This design was run with a modified .lib file in place of the original IHP SG13G2 PDK's. Gate delays, capacitances and power were changed (see the excerpt below), so these are not the results of the original IHP SG13G2. The PDK's .lef, .gds and wire RC files are unchanged.

### src/rtl/fsm_branch_pkg.sv
// fsm_branch_pkg: state codes and y1/y2 decode for fsm_branch_timed.
// Shared by the FSM top and its arm timer.
package fsm_branch_pkg;

   typedef enum logic [2:0] {
      IDLE   = 3'd0,
      ARM_P  = 3'd1,
      LOCK_T = 3'd2,
      ARM_R  = 3'd3,
      LOCK_V = 3'd4,
      ABORT  = 3'd5
   } state_t;

   localparam logic [2:0] C_IDLE   = 3'd0;
   localparam logic [2:0] C_ARM_P  = 3'd1;
   localparam logic [2:0] C_LOCK_T = 3'd2;
   localparam logic [2:0] C_ARM_R  = 3'd3;
   localparam logic [2:0] C_LOCK_V = 3'd4;
   localparam logic [2:0] C_ABORT  = 3'd5;

   typedef struct packed {
      logic y1;
      logic y2;
   } yout_t;

   localparam yout_t Y_P_SIDE = '{y1: 1'b1, y2: 1'b0};
   localparam yout_t Y_R_SIDE = '{y1: 1'b0, y2: 1'b1};
   localparam yout_t Y_NONE   = '{y1: 1'b0, y2: 1'b0};

   function automatic yout_t decode_y(input logic [2:0] s);
      yout_t r;
      r = Y_NONE;
      unique case (s)
         C_IDLE, C_ARM_P, C_LOCK_T: r = Y_P_SIDE;
         C_ARM_R, C_LOCK_V:         r = Y_R_SIDE;
         default:                   r = Y_NONE;
      endcase
      return r;
   endfunction

endpackage

### src/rtl/fsm_branch_timed_arm_timer.sv
// arm_timer: cycles-in-ARM counter with expiry compare.
// Saturates instead of wrapping so TIMEOUT=0 can wait forever.
module arm_timer #(
   parameter int TIMEOUT = 16,
   parameter int CNT_W   = 8
) (
   input  logic clk,
   input  logic rst,
   input  logic load,
   input  logic en,
   output logic expire
);

   localparam logic [CNT_W-1:0] LAST =
      CNT_W'((TIMEOUT == 0) ? 0 : TIMEOUT - 1);
   localparam logic [CNT_W-1:0] MAX = '1;

   logic [CNT_W-1:0] cnt_q;
   logic [CNT_W-1:0] cnt_d;

   // Next count: clear on ARM entry, else step while staying.
   always_comb begin
      cnt_d = cnt_q;
      if (load) begin
         cnt_d = '0;
      end else if (en && (cnt_q != MAX)) begin
         cnt_d = cnt_q + 1'b1;
      end
   end

   // Counter register.
   always_ff @(posedge clk) begin
      if (rst) begin
         cnt_q <= '0;
      end else begin
         cnt_q <= cnt_d;
      end
   end

   assign expire = (TIMEOUT != 0) && (cnt_q == LAST);

endmodule

### src/rtl/fsm_branch_timed.sv
// fsm_branch_timed: start-gated two-branch a/b sequence FSM
// with arm timeout. Optional stats ports: FSM_BRANCH_STATS_EN.
module fsm_branch_timed
   import fsm_branch_pkg::*;
#(
   parameter int TIMEOUT    = 16,
   parameter int CNT_W      = 8,
   parameter int AUTO_REARM = 0
) (
   input  logic             clk,
   input  logic             rst,
   input  logic             start,
   input  logic             a,
   input  logic             b,
   input  logic             clr,
   output logic             y1,
   output logic             y2,
   output logic [2:0]       state_o,
   output logic             done,
   output logic             timeout
`ifdef FSM_BRANCH_STATS_EN
   ,
   output logic [CNT_W-1:0] lock_cnt,
   output logic [CNT_W-1:0] abort_cnt
`endif
);

   state_t state_q;
   logic   in_arm;
   logic   confirm;
   logic   expire;
   logic   t_load;
   logic   t_en;
   yout_t  yd;

   // Arm-state qualifiers driving the timer and the FSM.
   always_comb begin
      in_arm  = (state_q == ARM_P) || (state_q == ARM_R);
      confirm = ((state_q == ARM_P) && b) ||
                ((state_q == ARM_R) && a);
      t_load  = (state_q == IDLE) && start && !clr;
      t_en    = in_arm && !confirm && !expire && !clr;
   end

   arm_timer #(
      .TIMEOUT (TIMEOUT),
      .CNT_W   (CNT_W)
   ) u_arm_timer (
      .clk    (clk),
      .rst    (rst),
      .load   (t_load),
      .en     (t_en),
      .expire (expire)
   );

   // State register: rst, then clr, then sequence transitions.
   always_ff @(posedge clk) begin
      if (rst) begin
         state_q <= IDLE;
      end else if (clr) begin
         state_q <= IDLE;
      end else begin
         unique case (state_q)
            IDLE: begin
               if (start) begin
                  state_q <= a ? ARM_P : ARM_R;
               end
            end
            ARM_P: begin
               if (b) begin
                  state_q <= LOCK_T;
               end else if (expire) begin
                  state_q <= ABORT;
               end
            end
            ARM_R: begin
               if (a) begin
                  state_q <= LOCK_V;
               end else if (expire) begin
                  state_q <= ABORT;
               end
            end
            LOCK_T, LOCK_V, ABORT: begin
               if (AUTO_REARM != 0) begin
                  state_q <= IDLE;
               end
            end
            default: state_q <= IDLE;
         endcase
      end
   end

   // Moore decode straight from the state register.
   always_comb begin
      yd      = decode_y(state_q);
      y1      = yd.y1;
      y2      = yd.y2;
      state_o = state_q;
      done    = (state_q == LOCK_T) || (state_q == LOCK_V);
      timeout = (state_q == ABORT);
   end

`ifdef FSM_BRANCH_STATS_EN
   localparam logic [CNT_W-1:0] CMAX = '1;

   logic lock_ev;
   logic abort_ev;
   logic [CNT_W-1:0] lock_q;
   logic [CNT_W-1:0] abort_q;

   // Entry events, aligned with the transition they count.
   always_comb begin
      lock_ev  = !clr && confirm;
      abort_ev = !clr && in_arm && !confirm && expire;
   end

   // Saturating stats counters; only rst clears them.
   always_ff @(posedge clk) begin
      if (rst) begin
         lock_q  <= '0;
         abort_q <= '0;
      end else begin
         if (lock_ev && (lock_q != CMAX)) begin
            lock_q <= lock_q + 1'b1;
         end
         if (abort_ev && (abort_q != CMAX)) begin
            abort_q <= abort_q + 1'b1;
         end
      end
   end

   assign lock_cnt  = lock_q;
   assign abort_cnt = abort_q;
`endif

endmodule

### config.mk
export PLATFORM = ihp-sg13g2
export DESIGN_NAME = fsm_branch_timed
export DESIGN_NICKNAME = d
export VERILOG_FILES = /design/src/rtl/fsm_branch_pkg.sv /design/src/rtl/fsm_branch_timed_arm_timer.sv /design/src/rtl/fsm_branch_timed.sv
export SDC_FILE = /design/constraint.sdc
export NUM_CORES = 1
export LEC_CHECK = 0
export BUFFER_PORTS_ARGS = -buffer_cell sg13g2_buf_2
export CAP_MARGIN = 20
export CORE_AREA = 18 18 81 84
export CTS_BUF_LIST = sg13g2_buf_8
export CTS_CLUSTER_DIAMETER = 150
export DETAILED_ROUTE_END_ITERATION = 16
export DIE_AREA = 0 0 99 102
export GPL_ROUTABILITY_DRIVEN = 0
export LIB_FILES = /design/modified/sg13g2_stdcell_typ_1p20V_25C.lib
export PLACE_DENSITY = 0.48
export SKIP_CTS_REPAIR_TIMING = 1
export SLEW_MARGIN = 20
export SYNTH_ARGS = -nofsm -noshare
export SYNTH_HDL_FRONTEND = slang
export SYNTH_HIERARCHICAL = 1
export SYNTH_SLANG_ARGS = --single-unit
### constraint.sdc
create_clock -name clk -period 1.4 [get_ports clk]
set_input_delay 0 -clock clk [delete_from_list [all_inputs] [get_ports clk]]
set_output_delay 0 -clock clk [all_outputs]
set_load 0.05 [all_outputs]
### ihp-sg13g2_excerpts/config.mk
# From ihp-sg13g2/config.mk (excerpt)
# A value set with ?= is a default, which the design's own settings replace.
export DONT_USE_CELLS += \
sg13g2_lgcp_1 \
sg13g2_sighold \
sg13g2_slgcp_1 \
sg13g2_dfrbp_2
export IO_PLACER_V ?= Metal2
export IO_PLACER_H ?= Metal3
export CORE_MARGIN ?= 17.5
export PLACE_DENSITY ?= 0.65
export MIN_ROUTING_LAYER    ?= Metal2
export MAX_ROUTING_LAYER    ?= Metal5
### ihp-sg13g2_excerpts/tech.lef
# From ihp-sg13g2/lef/sg13g2_tech.lef (excerpt)
LAYER Metal2
  TYPE ROUTING ;
  DIRECTION VERTICAL ;
  PITCH 0.48 ;
  WIDTH 0.20 ;
END Metal2
LAYER Metal3
  TYPE ROUTING ;
  DIRECTION HORIZONTAL ;
  PITCH 0.42 ;
  WIDTH 0.20 ;
END Metal3
LAYER Metal4
  TYPE ROUTING ;
  DIRECTION VERTICAL ;
  PITCH 0.48 ;
  WIDTH 0.20 ;
END Metal4
LAYER Metal5
  TYPE ROUTING ;
  DIRECTION HORIZONTAL ;
  PITCH 0.42 ;
  WIDTH 0.20 ;
END Metal5
# From ihp-sg13g2/lef/sg13g2_stdcell.lef (excerpt)
SITE CoreSite
  CLASS CORE ;
  SIZE 0.48 BY 3.78 ;
END CoreSite
### ihp-sg13g2_excerpts/setRC.tcl
# From ihp-sg13g2/setRC.tcl (excerpt)
# Resistance in kohm and capacitance in pF, per um of wire. Final timing uses extracted values instead.
set_layer_rc -layer Metal2 -resistance 2.53519E-03 -capacitance 1.69121E-04
set_layer_rc -layer Metal3 -resistance 1.54329E-03 -capacitance 1.82832E-04
set_layer_rc -layer Metal4 -resistance 6.31424E-04 -capacitance 1.66454E-04
set_layer_rc -layer Metal5 -resistance 6.84051E-04 -capacitance 8.57431E-05
set_wire_rc -signal -resistance 2.07259E-03 -capacitance 1.73072E-04
set_wire_rc -clock -resistance 2.48603E-03 -capacitance 1.44812E-04
### ihp-sg13g2_excerpts/modified/cells.lib
/* modified .lib (not the original values) */
/* An excerpt, not the whole library; the values are the modified ones that the flow read. It holds,
   for a selection of cell families, the type with the most instances after synthesis (run 1). Some
   cells of the worst setup path after synthesis (run 1) are included. Delay tables are given for
   some arcs of that path, cut to the rows and columns near its slews and loads. Where several
   tables fit an arc's edges, the slowest sets its delay; tables that set no delay on this path are
   left out. Further tables are examples, with their first few index points only. Everything else is
   left out. */
/* /design/modified/sg13g2_stdcell_typ_1p20V_25C.lib (modified) */
library (sg13g2_stdcell_typ_1p20V_25C) {
  delay_model : table_lookup;
  capacitive_load_unit (1,pf);
  leakage_power_unit : "1pW";
  time_unit : "1ns";
  voltage_unit : "1V";
  input_threshold_pct_fall : 50;
  input_threshold_pct_rise : 50;
  nom_voltage : 1.2;
  output_threshold_pct_fall : 50;
  output_threshold_pct_rise : 50;
  slew_lower_threshold_pct_fall : 20;
  slew_lower_threshold_pct_rise : 20;
  slew_upper_threshold_pct_fall : 80;
  slew_upper_threshold_pct_rise : 80;
  power_lut_template (POWER_7x7ds1) {
    variable_1 : input_transition_time;
    variable_2 : total_output_net_capacitance;
  }
  lu_table_template (TIMING_DELAY_7x7ds1) {
    variable_1 : input_net_transition;
    variable_2 : total_output_net_capacitance;
  }
  power_lut_template (passive_POWER_7x1ds1) {
    variable_1 : input_transition_time;
  }
  cell (sg13g2_a21o_1) {
    area : 12.7008;
    pin (X) {
      direction : "output";
      function : "((A1*A2)+B1)";
      max_capacitance : 0.3;
      timing () {
        related_pin : "A2";
        timing_sense : positive_unate;
        timing_type : combinational;
        when : "!B1";
        cell_rise (TIMING_DELAY_7x7ds1) {
          index_1 ("0.0186, 0.0966");
          index_2 ("0.001, 0.0234");
          values ( \
            "0.0567429, 0.104036", \
            "0.0790004, 0.126578" \
          );
        }
      }
    }
    pin (A1) {
      direction : "input";
      capacitance : 0.00271758;
    }
    pin (A2) {
      direction : "input";
      capacitance : 0.00280734;
    }
    pin (B1) {
      direction : "input";
      capacitance : 0.00263163;
    }
  }
  cell (sg13g2_a21oi_1) {
    area : 9.072;
    cell_leakage_power : 77.8444;
    pin (Y) {
      direction : "output";
      function : "!((A1*A2)+B1)";
      max_capacitance : 0.3;
      internal_power () {
        related_pin : "B1";
        rise_power (POWER_7x7ds1) {
          index_1 ("0.0186, 0.0966, 0.174");
          index_2 ("0.001, 0.0234");
          values ( \
            "0.00268983, 0.00322651", \
            "0.00261853, 0.00292801", \
            "0.00280324, 0.0028362" \
          );
        }
      }
    }
    pin (A1) {
      direction : "input";
      capacitance : 0.00301392;
    }
    pin (A2) {
      direction : "input";
      capacitance : 0.00304949;
    }
    pin (B1) {
      direction : "input";
      capacitance : 0.00287829;
    }
  }
  cell (sg13g2_and2_1) {
    area : 9.072;
    cell_leakage_power : 145.867;
    pin (X) {
      direction : "output";
      function : "(A*B)";
      max_capacitance : 0.3;
    }
    pin (A) {
      direction : "input";
      capacitance : 0.00211032;
    }
    pin (B) {
      direction : "input";
      capacitance : 0.00210498;
    }
  }
  cell (sg13g2_and3_1) {
    area : 12.7008;
    pin (X) {
      direction : "output";
      function : "(A*B*C)";
      max_capacitance : 0.3;
      timing () {
        related_pin : "C";
        timing_sense : positive_unate;
        timing_type : combinational;
        cell_rise (TIMING_DELAY_7x7ds1) {
          index_1 ("0.0186, 0.0966, 0.174");
          index_2 ("0.001, 0.0234");
          values ( \
            "0.0679576, 0.117694", \
            "0.08712, 0.137287", \
            "0.100834, 0.151964" \
          );
        }
      }
    }
    pin (A) {
      direction : "input";
      capacitance : 0.00210465;
    }
    pin (B) {
      direction : "input";
      capacitance : 0.00208696;
    }
    pin (C) {
      direction : "input";
      capacitance : 0.00209366;
    }
  }
  cell (sg13g2_buf_8) {
    area : 23.5872;
    cell_leakage_power : 554.152;
    pin (X) {
      direction : "output";
      function : "A";
      max_capacitance : 2.4;
      timing () {
        related_pin : "A";
        timing_sense : positive_unate;
        timing_type : combinational;
        cell_rise (TIMING_DELAY_7x7ds1) {
          index_1 ("0.0186, 0.0966, 0.174, 0.3294");
          index_2 ("0.001, 0.1872");
          values ( \
            "0.06034, 0.139008", \
            "0.101173, 0.181111", \
            "0.127738, 0.209796", \
            "0.166152, 0.25303" \
          );
        }
      }
    }
    pin (A) {
      direction : "input";
      capacitance : 0.00856578;
    }
  }
  cell (sg13g2_dfrbpq_1) {
    area : 48.9888;
    cell_leakage_power : 638.145;
    pin (Q) {
      direction : "output";
      function : "IQ";
      max_capacitance : 0.3;
      timing () {
        related_pin : "CLK";
        timing_sense : non_unate;
        timing_type : rising_edge;
        cell_rise (TIMING_DELAY_7x7ds1) {
          index_1 ("0.0186, 0.0966, 0.174");
          index_2 ("0.0234, 0.039, 0.0648");
          values ( \
            "0.217125, 0.259575, 0.330007", \
            "0.254508, 0.297071, 0.367153", \
            "0.279545, 0.322098, 0.392169" \
          );
        }
      }
    }
    pin (CLK) {
      direction : "input";
      capacitance : 0.00326822;
      internal_power () {
        rise_power (passive_POWER_7x1ds1) {
          index_1 ("0.0186, 0.0966, 0.174");
          values ( \
            "0.00983165, 0.00948784, 0.00951134" \
          );
        }
      }
    }
    pin (D) {
      direction : "input";
      capacitance : 0.00167515;
    }
    pin (RESET_B) {
      direction : "input";
      capacitance : 0.00600226;
    }
    ff (IQ,IQN) {
      clear : "RESET_B'";
      clocked_on : "CLK";
      next_state : "D";
    }
  }
  cell (sg13g2_inv_1) {
    area : 5.4432;
    cell_leakage_power : 70.5636;
    pin (Y) {
      direction : "output";
      function : "!(A)";
      max_capacitance : 0.3;
      timing () {
        related_pin : "A";
        timing_sense : negative_unate;
        timing_type : combinational;
        cell_rise (TIMING_DELAY_7x7ds1) {
          index_1 ("0.0186, 0.0966");
          index_2 ("0.001, 0.0234");
          values ( \
            "0.013984, 0.0577299", \
            "0.0270867, 0.0866177" \
          );
        }
      }
    }
    pin (A) {
      direction : "input";
      capacitance : 0.00321154;
    }
  }
  cell (sg13g2_nand2_1) {
    area : 7.2576;
    cell_leakage_power : 82.8705;
    pin (Y) {
      direction : "output";
      function : "!(A*B)";
      max_capacitance : 0.3;
    }
    pin (A) {
      direction : "input";
      capacitance : 0.00334768;
    }
    pin (B) {
      direction : "input";
      capacitance : 0.00345462;
    }
  }
  cell (sg13g2_nand2b_1) {
    area : 9.072;
    pin (Y) {
      direction : "output";
      function : "!(!A_N*B)";
      max_capacitance : 0.3;
      timing () {
        related_pin : "A_N";
        timing_sense : positive_unate;
        timing_type : combinational;
        cell_rise (TIMING_DELAY_7x7ds1) {
          index_1 ("0.0186, 0.0966");
          index_2 ("0.001, 0.0234");
          values ( \
            "0.0510481, 0.115212", \
            "0.0837323, 0.148455" \
          );
        }
      }
    }
    pin (A_N) {
      direction : "input";
      capacitance : 0.00260093;
    }
    pin (B) {
      direction : "input";
      capacitance : 0.00350943;
    }
  }
  cell (sg13g2_nand3_1) {
    area : 9.072;
    pin (Y) {
      direction : "output";
      function : "!(A*B*C)";
      max_capacitance : 0.3;
      timing () {
        related_pin : "B";
        timing_sense : negative_unate;
        timing_type : combinational;
        cell_fall (TIMING_DELAY_7x7ds1) {
          index_1 ("0.0186, 0.0966");
          index_2 ("0.001, 0.0234");
          values ( \
            "0.0522485, 0.18487", \
            "0.0777149, 0.218604" \
          );
        }
      }
    }
    pin (A) {
      direction : "input";
      capacitance : 0.00334053;
    }
    pin (B) {
      direction : "input";
      capacitance : 0.00349101;
    }
    pin (C) {
      direction : "input";
      capacitance : 0.00345584;
    }
  }
  cell (sg13g2_nor2_1) {
    area : 7.2576;
    cell_leakage_power : 108.63;
    pin (Y) {
      direction : "output";
      function : "!(A+B)";
      max_capacitance : 0.3;
    }
    pin (A) {
      direction : "input";
      capacitance : 0.00331434;
    }
    pin (B) {
      direction : "input";
      capacitance : 0.00318178;
    }
  }
  cell (sg13g2_nor3_1) {
    area : 9.072;
    pin (Y) {
      direction : "output";
      function : "!(A+B+C)";
      max_capacitance : 0.3;
      timing () {
        related_pin : "C";
        timing_sense : negative_unate;
        timing_type : combinational;
        cell_rise (TIMING_DELAY_7x7ds1) {
          index_1 ("0.0186, 0.0966");
          index_2 ("0.001, 0.0234, 0.039");
          values ( \
            "0.0335317, 0.156101, 0.239435", \
            "0.0487561, 0.174045, 0.257707" \
          );
        }
      }
    }
    pin (A) {
      direction : "input";
      capacitance : 0.00328197;
    }
    pin (B) {
      direction : "input";
      capacitance : 0.00329426;
    }
    pin (C) {
      direction : "input";
      capacitance : 0.00315965;
    }
  }
  cell (sg13g2_o21ai_1) {
    area : 9.072;
    cell_leakage_power : 170.964;
    pin (Y) {
      direction : "output";
      function : "!((A1+A2)*B1)";
      max_capacitance : 0.3;
      timing () {
        related_pin : "A1";
        timing_sense : negative_unate;
        timing_type : combinational;
        cell_rise (TIMING_DELAY_7x7ds1) {
          index_1 ("0.0186, 0.0966");
          index_2 ("0.001, 0.0234");
          values ( \
            "0.05481, 0.183374", \
            "0.0781856, 0.209946" \
          );
        }
      }
      internal_power () {
        related_pin : "B1";
        rise_power (POWER_7x7ds1) {
          index_1 ("0.0186, 0.0966");
          index_2 ("0.001, 0.0234, 0.039");
          values ( \
            "0.00138091, 0.00179967, 0.00179346", \
            "0.00125586, 0.00160722, 0.00163899" \
          );
        }
      }
    }
    pin (A1) {
      direction : "input";
      capacitance : 0.003911;
    }
    pin (A2) {
      direction : "input";
      capacitance : 0.0038751;
    }
    pin (B1) {
      direction : "input";
      capacitance : 0.00372317;
    }
  }
  cell (sg13g2_or2_1) {
    area : 9.072;
    cell_leakage_power : 91.916;
    pin (X) {
      direction : "output";
      function : "(A+B)";
      max_capacitance : 0.3;
      timing () {
        related_pin : "A";
        timing_sense : positive_unate;
        timing_type : combinational;
        cell_rise (TIMING_DELAY_7x7ds1) {
          index_1 ("0.0186, 0.0966, 0.174");
          index_2 ("0.001, 0.0234");
          values ( \
            "0.0360747, 0.0782982", \
            "0.0598595, 0.102418", \
            "0.0751981, 0.118313" \
          );
        }
      }
    }
    pin (A) {
      direction : "input";
      capacitance : 0.00311063;
    }
    pin (B) {
      direction : "input";
      capacitance : 0.00289437;
    }
  }
  cell (sg13g2_tiehi) {
    area : 7.2576;
    cell_leakage_power : 67.3567;
    pin (L_HI) {
      direction : "output";
      function : "1";
    }
  }
}
# results with the modified .lib
* Use of the excerpt's cells after synthesis (run 1) *
instances and area
  library cell                  count  area of all instances (sq um)
  dfrbpq_1                      11     538.9
  a21oi_1                       10     90.7
  o21ai_1                       6      54.4
  nand2_1                       6      43.5
  inv_1                         6      32.7
  and2_1                        5      45.4
  nand3_1                       5      45.4
  nor2_1                        5      36.3
  and3_1                        4      50.8
  nand2b_1                      4      36.3
  nor3_1                        3      27.2
  or2_1                         3      27.2
  buf_8                         2      47.2
  tiehi                         2      14.5
  a21o_1                        1      12.7
  types not in the excerpt (7)  13     152.3
  total                         86     1255.5

* Worst setup path after synthesis (run 1), arc by arc *
Ideal clock, no wire load.

start of the path
  kind = reg-to-reg
  launch clock arrival = 0.0000 ns

arc by arc
  library cell  pins      edge in and out  slew at the input (ns)  fanout  load (pF)  cell delay (ns)
  dfrbpq_1      CLK to Q  rise to rise     0.0000                  2       0.0587     0.3045
  buf_8         A to X    rise to rise     0.2397                  9       0.0292     0.1567
  nand2b_1      A_N to Y  rise to rise     0.0410                  2       0.0058     0.0741
  nand3_1       B to Y    rise to fall     0.0359                  2       0.0061     0.0886
  nor3_1        C to Y    fall to rise     0.0797                  5       0.0141     0.1185
  and4_1        D to X    rise to rise     0.1316                  1       0.0087     0.1358
  buf_8         A to X    rise to rise     0.0403                  7       0.0224     0.0808
  a21o_1        A2 to X   rise to rise     0.0277                  1       0.0021     0.0617
  and3_1        C to X    rise to rise     0.0172                  1       0.0017     0.0691

end of the path
  arrival time = 1.0898 ns
  data required time = 1.2870 ns
  path slack = 0.1972 ns

# results with the modified .lib
==> impl_metrics.env, run 1 <==
export IMPL_ir_worst_vdd_mv=4.92
export IMPL_ys_types=22
export IMPL_dieArea_um2=10100
export IMPL_fmax_mhz=1020
export IMPL_netSwitchingFraction_pct=17.0
export IMPL_fp_dieW_um=99
export IMPL_final_core_util_pct=36.9
export IMPL_end_kind="register"
export IMPL_clkPwrFrac_pct=37.5
export IMPL_crit_type="register to register"
export IMPL_critPathMaxFanout=7
export IMPL_rr_startpoint="state_o[1]"
export IMPL_startpoint="state_o[1]"
export IMPL_synth_cells=86
export IMPL_grt_usage_pct=3.16
export IMPL_synth_ff_type="dfrbpq_1"
export IMPL_worstSetupStartpointType="register"
export IMPL_power_density_nw_per_um2=464
export IMPL_setup_violations=0
export IMPL_drv_slew=0
export IMPL_antenna_found_initial=0
export IMPL_fill_cells=275
export IMPL_maxCapViolCount=0
export IMPL_path_cells="nand2b_1 > nand3_1 > nor3_1 > and4_1 > nand3_1 > a21oi_1"
export IMPL_switchingPower_uw=117
export IMPL_yosys_cell_count_top_type="dfrbpq_1"
export IMPL_hp_class="input pin to register"
export IMPL_cts_buffer_depth=2
export IMPL_clkTransAtPathRegs_ns=0.03
export IMPL_multi_input_area_um2=622
export IMPL_final_area_um2=1480
export IMPL_setup_tns_ns=0
export IMPL_io_buffer_count=12
export IMPL_hold_violations=0
export IMPL_fin_crit_sh_pct=70.1
export IMPL_clock_latency_ns=0.14
export IMPL_crit_slowest_cell="dfrbpq_1"
export IMPL_place_area_um2=1400
export IMPL_fin_nets=119
export IMPL_drt_pass1_iterations=4
export IMPL_ant_nets=0
export IMPL_root_buffer="buf_8"
export IMPL_clock_sinks=11
export IMPL_via_count=631
export IMPL_vias_per_cell=5.63
export IMPL_avgRoutedWirePerCell_um=19.0
export IMPL_grt_max_degree=9
export IMPL_slew_headroom_pct=93.0
export IMPL_grt_pass1_wl_um=3490
export IMPL_hp_start="rst"
export IMPL_ioPinCount=13
export IMPL_register_area_um2=539
export IMPL_cp_common_cell="nand3_1"
export IMPL_finalClockSkew_ns=0.00229
export IMPL_power_frac_comb_pct=6.7
export IMPL_initial_core_util_pct=31.3
export IMPL_seq_power_share_pct=55.8
export IMPL_yosys_area_top_type="dfrbpq_1"
export IMPL_cts_max_level=1
export IMPL_drv_fanout=0
export IMPL_overflow=0
export IMPL_ys_ff_latch=11
export IMPL_r2r_end="u_arm_timer/cnt_q[7]"
export IMPL_rsz0062_at_grt="no"
export IMPL_reg2reg_slack_ns=0.42
export IMPL_worst_pin_slew_ns=0.174
export IMPL_p_int_uw=570
export IMPL_drive_above_1_share_pct=13.4
export IMPL_die_h_um=102
export IMPL_worstHoldPathCells=4
export IMPL_ys_top_cells_by_area="dfrbpq_1 (43%), a21oi_1 (7.2%), o21ai_1 (4.3%)"
export IMPL_wl_metal2_um=1210
export IMPL_grt_pass1_vias=625
export IMPL_routed_wl_metal3_um=915
export IMPL_synth_area_um2=1260
export IMPL_synth_warning_count=4
export IMPL_timing_final_crit_period_ns=0.982
export IMPL_rows=17
export IMPL_drt_total_wl_um=2130
export IMPL_wl_metal4_um=0
export IMPL_yosysTopAreaCellShare_pct=42.9
export IMPL_drtIter0Drc=30
export IMPL_syn_avg_cell_area_um2=14.6
export IMPL_antenna_cells=0
export IMPL_p_leak_nw=184
export IMPL_status="completed"
export IMPL_min_to="state_o[0]"
export IMPL_cts_tree="done"
export IMPL_arrival_ns=1.00
export IMPL_core_area_um2=4010
export IMPL_yosys_top_cells_count="dfrbpq_1 (11), a21oi_1 (10), inv_1 (6), nand2_1 (6), o21ai_1 (6)"
export IMPL_rr_worst_depth=6
export IMPL_synth_sequential_area_ratio_pct=42.9
export IMPL_crit_required_ns=1.42
export IMPL_dp_hpwl_um=1710
export IMPL_area_growth_pct=17.9
export IMPL_critical_path_max_stage_delay_ns=0.19
export IMPL_drc=0
export IMPL_tapCellCount=0
export IMPL_cts_buffers=3
[worst max path at each step]
stage / to
floorplan: u_arm_timer/cnt_q[5]
global placement: u_arm_timer/cnt_q[7]
detailed placement: u_arm_timer/cnt_q[5]
CTS: u_arm_timer/cnt_q[7]
global route: u_arm_timer/cnt_q[7]
finish: u_arm_timer/cnt_q[7]
[cells in the final DEF (no fill, tap or decap), drive strengths merged]
| cell | instances |
|---|---|
| nor2 | 5 |
| buf | 18 |
| and2 | 5 |
| nand2b | 4 |
| nor3 | 3 |
| dfrbpq | 11 |
| nand3 | 5 |
| or2 | 3 |
| nor4 | 2 |
| and3 | 4 |
| nand2 | 6 |
| tiehi | 11 |
| nand4 | 1 |
| o21ai | 6 |
| a221oi | 1 |
| nor2b | 3 |
| and4 | 3 |
| a21oi | 10 |
| a21o | 1 |
| inv | 7 |
| nand3b | 1 |
| a22oi | 2 |
[logic make-up after synthesis]
| kind of cell | synth area share, % |
|---|---|
| buffers and inverters | 6.36 |
| AND/OR/NAND/NOR | 34.1 |
| other | 1.16 |
| AO/OA/AOI/OAI | 15.5 |
| flip-flops | 42.9 |
[layout make-up]
cell class | instances | area share, %
Inverter | 6 | 2.21
Clock inverter | 1 | 0.368
Clock buffer | 3 | 4.78
Tie cell | 11 | 5.39
Sequential cell | 11 | 36.4
Multi-Input combinational cell | 65 | 42.0
Timing Repair Buffer | 15 | 8.82
[metrics by stage]
step	total power [mW]	setup slack (ns)	cells	hold WS [ns]
after floorplan	0.419	0.197	95	0.0939
after global placement	0.433	0.436	108	0.195
after detailed placement	0.433	0.424	108	0.189
after CTS	0.692	0.409	112	0.0435
after global routing	0.710	0.292	112	0.0494
final	0.687	0.418	112	0.0471
[worst max-delay path: cells and delay by family, from the launching register on]
kind / cells / cell delay (ns)
simple gates: 5 / 0.61
flops: 1 / 0.19
compound gates: 1 / 0.06
[power groups by stage]
stage	registers (mW)	clock network, mW	logic [mW]
after floorplan	0.393	0	0.0265
after global placement	0.387	0	0.0457
after detailed placement	0.387	0	0.0456
after CTS	0.383	0.263	0.0456
after global routing	0.383	0.276	0.0510
final	0.383	0.257	0.0458
[metal layers]
| layer | track usage (%) | vias up | part of all wire [%] |
|---|---|---|---|
| Metal1 | - | 349 | - |
| Metal2 | 7.62 | 282 | 57 |
| Metal3 | 5.24 | 0 | 43 |
| Metal4 | 0 | 0 | 0 |
| Metal5 | 0 | - | 0 |
[sequential cells by signal, summed over array words and instances, names as in the netlist]
register and count:
state_o 3, u_arm_timer/cnt_q 8
(Power assumes the default switching activity.)
==> run 2: changes to the inputs <==
--- a/config.mk
+++ b/config.mk
@@ -14,7 +14,7 @@
 export DIE_AREA = 0 0 99 102
 export GPL_ROUTABILITY_DRIVEN = 0
 export LIB_FILES = /design/modified/sg13g2_stdcell_typ_1p20V_25C.lib
-export PLACE_DENSITY = 0.48
+export PLACE_DENSITY = 0.49
 export SKIP_CTS_REPAIR_TIMING = 1
 export SLEW_MARGIN = 20
 export SYNTH_ARGS = -nofsm -noshare
==> constraint.sdc (replaced) <==
create_clock -name clk -period 0.8 [get_ports clk]
set_input_delay 0 -clock clk [delete_from_list [all_inputs] [get_ports clk]]
set_output_delay 0 -clock clk [all_outputs]
set_load 0.05 [all_outputs]
# results with the modified .lib
==> impl_metrics.env, run 2 (synthesis gave the netlist of run 1 again) <==
export IMPL_worstSetupStartpointType="register"
export IMPL_setup_violations=7
export IMPL_ir_worst_vdd_mv=5.32
export IMPL_worst_pin_slew_ns=0.135
export IMPL_cts_max_level=1
export IMPL_fin_cells=126
export IMPL_dpl_cell_count=122
export IMPL_setup_slack_ns=-0.0562
export IMPL_dp_hpwl_um=1830
export IMPL_crit_slowest_cell="dfrbpq_2"
export IMPL_slew_headroom_pct=94.6
export IMPL_cts_buffer_depth=2
export IMPL_timing_final_crit_period_ns=0.856
export IMPL_drv_fanout=0
export IMPL_grt_pass1_vias=681
export IMPL_end_kind="register"
export IMPL_arrival_ns=0.88
export IMPL_root_buffer="buf_8"
export IMPL_whs_ns=0.0465
export IMPL_io_buffer_count=12
export IMPL_fmax_mhz=1170
export IMPL_drt_total_wl_um=2230
export IMPL_place_area_um2=1520
export IMPL_crit_type="register to register"
export IMPL_dieArea_um2=10100
export IMPL_vias_per_cell=5.40
export IMPL_critPathMaxFanout=7
export IMPL_clock_sinks=11
export IMPL_final_common_cell="buf_1"
export IMPL_crit_required_ns=0.83
export IMPL_grt_max_degree=9
export IMPL_drc=0
export IMPL_fp_dieW_um=99
export IMPL_pre_cts_slack_ns=-0.0831
export IMPL_area_growth_pct=32.4
export IMPL_path_cells="nor2b_1 > nand3_1 > nor3_2 > and4_2 > a21o_1 > and3_1"
export IMPL_die_h_um=102
export IMPL_fin_crit_sh_pct=107
export IMPL_drive_above_1_share_pct=21.4
export IMPL_antenna_cells=0
export IMPL_avgRoutedWirePerCell_um=17.7
export IMPL_cts_buffers=3
export IMPL_drt_pass1_iterations=4
export IMPL_maxCapViolCount=0
export IMPL_grt_pass1_wl_um=3640
export IMPL_fill_cells=269
export IMPL_antenna_found_initial=0
export IMPL_ioPinCount=13
export IMPL_final_core_util_pct=41.4
export IMPL_hold_violations=0
export IMPL_clock_latency_ns=0.14
export IMPL_finalClockSkew_ns=0.00167
export IMPL_initial_core_util_pct=31.3
export IMPL_core_area_um2=4010
export IMPL_largest_reg_flops=8
export IMPL_regMostFlops="u_arm_timer/cnt_q"
export IMPL_fin_nets=133
export IMPL_critical_path_max_stage_delay_ns=0.18
export IMPL_final_area_um2=1660
export IMPL_grt_usage_pct=3.27
export IMPL_power_density_nw_per_um2=730
export IMPL_via_count=681
export IMPL_cts_tree="done"
export IMPL_hp_class="input pin to register"
export IMPL_final_cell_mix="buf_1 (14), buf_2 (12), tiehi (11)"
export IMPL_tapCellCount=0
export IMPL_rsz0062_at_grt="yes"
export IMPL_drv_slew=0
export IMPL_status="finished with violations"
export IMPL_rows=17
export IMPL_drtIter0Drc=42
export IMPL_ant_nets=0
export IMPL_overflow=0
export IMPL_clkTransAtPathRegs_ns=0.03
export IMPL_violations="setup timing"
export IMPL_p_leak_nw=173
[run 2: cell count changes in the layout (fill, tap and decap cells not counted)]
cell,previous run,this run
nor3_1,3,2
nor4_2,0,1
dfrbpq_2,0,5
and4_2,0,2
and4_1,3,1
dfrbpq_1,11,6
buf_1,3,14
buf_8,3,6
nor3_2,0,1
nor4_1,2,1
[run 2: cell type report]
cell class | instances | area, um^2 | share of cell area [%]
Timing Repair Buffer | 29 | 281 | 16.9
Inverter | 6 | 32.7 | 1.97
Clock buffer | 3 | 70.8 | 4.26
Multi-Input combinational cell | 65 | 644 | 38.8
Tie cell | 11 | 79.8 | 4.80
Sequential cell | 11 | 548 | 33.0
Clock inverter | 1 | 5.44 | 0.328
[run 2: stage by stage]
step | setup TNS (ns) | total power [mW]
after CTS | -0.596 | 1.21
after detailed placement | -0.350 | 0.764
after global placement | -0.230 | 0.764
after global routing | -0.782 | 1.26
final | -0.197 | 1.21
after floorplan | -1.51 | 0.735
[run 2: path summary, 6_finish.rpt]
path	startpoint	end	slack [ns]	cells after the start
max	state_o[0]	u_arm_timer/cnt_q[5]	-0.06	6
min	start	state_o[1]	0.05	3
max reg2reg	state_o[0]	u_arm_timer/cnt_q[5]	-0.06	6
min reg2reg	u_arm_timer/cnt_q[1]	u_arm_timer/cnt_q[0]	0.32	3
[run 2: power breakdown]
group          switching, mW  internal (mW)
clock                  0.142          0.303
sequential           0.00169          0.671
combinational         0.0580         0.0380
total                  0.202           1.01
[run 2: critical path, delay by kind of cell, from the launching register on]
family / cells / cell delay, ns
compound gates: 1 / 0.07
flops: 1 / 0.18
simple gates: 5 / 0.49
[run 2: per-layer routing]
metal | share of wire [%] | vias to the layer above | global-route usage (%) | routed length (um)
Metal2 | 57 | 294 | 7.66 | 1280
Metal4 | 1.2 | 0 | 0 | 27
Metal1 | - | 379 | - | -
Metal5 | 0 | - | 0 | 0
Metal3 | 41 | 8 | 5.61 | 921
==> run 3: changes to the inputs <==
--- a/config.mk
+++ b/config.mk
@@ -15,6 +15,8 @@
 export GPL_ROUTABILITY_DRIVEN = 0
 export LIB_FILES = /design/modified/sg13g2_stdcell_typ_1p20V_25C.lib
 export PLACE_DENSITY = 0.49
+export RECOVER_POWER = 50
+export SETUP_SLACK_MARGIN = 0.02
 export SKIP_CTS_REPAIR_TIMING = 1
 export SLEW_MARGIN = 20
 export SYNTH_ARGS = -nofsm -noshare
# results with the modified .lib
==> impl_metrics.env, run 3 (synthesis gave the netlist of run 1 again) <==
export IMPL_fill_cells=269
export IMPL_dieArea_um2=10100
export IMPL_core_area_um2=4010
export IMPL_drt_total_wl_um=2230
export IMPL_crit_required_ns=0.82
export IMPL_rows=17
export IMPL_cts_buffers=3
export IMPL_drc=0
export IMPL_avgRoutedWirePerCell_um=17.7
export IMPL_area_growth_pct=32.5
export IMPL_slew_headroom_pct=90.5
export IMPL_final_cell_mix="buf_1 (16), tiehi (11), a21oi_1 (10)"
export IMPL_status="finished with violations"
export IMPL_clock_sinks=11
export IMPL_end_kind="register"
export IMPL_clkTransAtPathRegs_ns=0.03
export IMPL_crit_type="register to register"
export IMPL_p_leak_nw=173
export IMPL_fp_dieW_um=99
export IMPL_ioPinCount=13
export IMPL_grt_max_degree=9
export IMPL_drive_above_1_share_pct=19.8
export IMPL_grt_pass1_wl_um=3640
export IMPL_maxCapViolCount=0
export IMPL_hp_class="input pin to register"
export IMPL_pre_cts_slack_ns=-0.0831
export IMPL_setup_slack_ns=-0.0574
export IMPL_setup_violations=7
export IMPL_drtIter0Drc=40
export IMPL_root_buffer="buf_8"
export IMPL_initial_core_util_pct=31.3
export IMPL_final_core_util_pct=41.5
export IMPL_routed_wl_metal3_um=947
export IMPL_drv_fanout=0
export IMPL_violations="setup timing"
export IMPL_grt_usage_pct=3.27
export IMPL_clock_latency_ns=0.14
export IMPL_final_common_cell="buf_1"
export IMPL_cts_max_level=1
export IMPL_worstSetupStartpointType="register"
export IMPL_fin_crit_sh_pct=107
export IMPL_cts_tree="done"
export IMPL_grt_pass1_vias=681
export IMPL_timing_final_crit_period_ns=0.857
export IMPL_die_h_um=102
export IMPL_ir_worst_vdd_mv=5.32
export IMPL_final_area_um2=1660
export IMPL_antenna_cells=0
export IMPL_setup_tns_ns=-0.206
export IMPL_dpl_cell_count=122
export IMPL_worst_pin_slew_ns=0.239
export IMPL_drt_pass1_iterations=4
export IMPL_tapCellCount=0
export IMPL_hold_violations=0
export IMPL_wl_metal2_um=1270
export IMPL_overflow=0
export IMPL_largest_reg_flops=8
export IMPL_antenna_found_initial=0
export IMPL_fin_cells=126
export IMPL_regMostFlops="u_arm_timer/cnt_q"
export IMPL_fin_nets=133
export IMPL_rsz0062_at_grt="yes"
export IMPL_dp_hpwl_um=1830
export IMPL_fmax_mhz=1170
export IMPL_vias_per_cell=5.40
export IMPL_cts_buffer_depth=2
export IMPL_place_area_um2=1520
export IMPL_drv_slew=0
export IMPL_critPathMaxFanout=7
export IMPL_arrival_ns=0.88
export IMPL_finalClockSkew_ns=0.00165
export IMPL_via_count=680
export IMPL_io_buffer_count=12
export IMPL_power_density_nw_per_um2=729
export IMPL_ant_nets=0
export IMPL_wl_metal4_um=10
run 3: worst paths after layout:
| check | start | endpoint | slack [ns] | cells past startpoint |
|---|---|---|---|---|
| setup / recovery | state_o[0] | u_arm_timer/cnt_q[5] | -0.06 | 6 |
| hold / removal | start | state_o[1] | 0.05 | 3 |
| setup reg to reg | state_o[0] | u_arm_timer/cnt_q[5] | -0.06 | 6 |
| hold reg to reg | u_arm_timer/cnt_q[1] | u_arm_timer/cnt_q[0] | 0.32 | 3 |
run 3: area by class of cell:
class	count	area, um^2	area share (%)
Tie cell	11	79.8	4.80
Clock buffer	3	70.8	4.25
Multi-Input combinational cell	65	644	38.7
Inverter	6	32.7	1.96
Sequential cell	11	548	32.9
Clock inverter	1	5.44	0.327
Timing Repair Buffer	29	283	17.0
run 3: critical path: stages, from the launching register on:
cell and delay (ns):
dfrbpq_2 0.18, nor2b_1 0.07, nand3_1 0.12, nor3_2 0.08
and4_2 0.15, a21o_1 0.07, and3_1 0.07
run 3: metal layers:
layer / global-route usage (%) / share of wire (%)
Metal2: 7.66 / 57
Metal3: 5.61 / 42
Metal4: 0 / 0.45
Metal5: 0 / 0
run 3: metrics by stage:
| stage | power [mW] | hold slack (ns) |
|---|---|---|
| floorplan | 0.735 | 0.0939 |
| global placement | 0.764 | 0.194 |
| detailed placement | 0.764 | 0.195 |
| CTS | 1.21 | 0.0461 |
| global route | 1.26 | 0.0523 |
| finish | 1.21 | 0.0456 |
run 3: power by group:
part	internal, mW	switching, mW
combinational	0.0375	0.0583
clock	0.303	0.142
sequential	0.671	0.00168
total	1.01	0.202
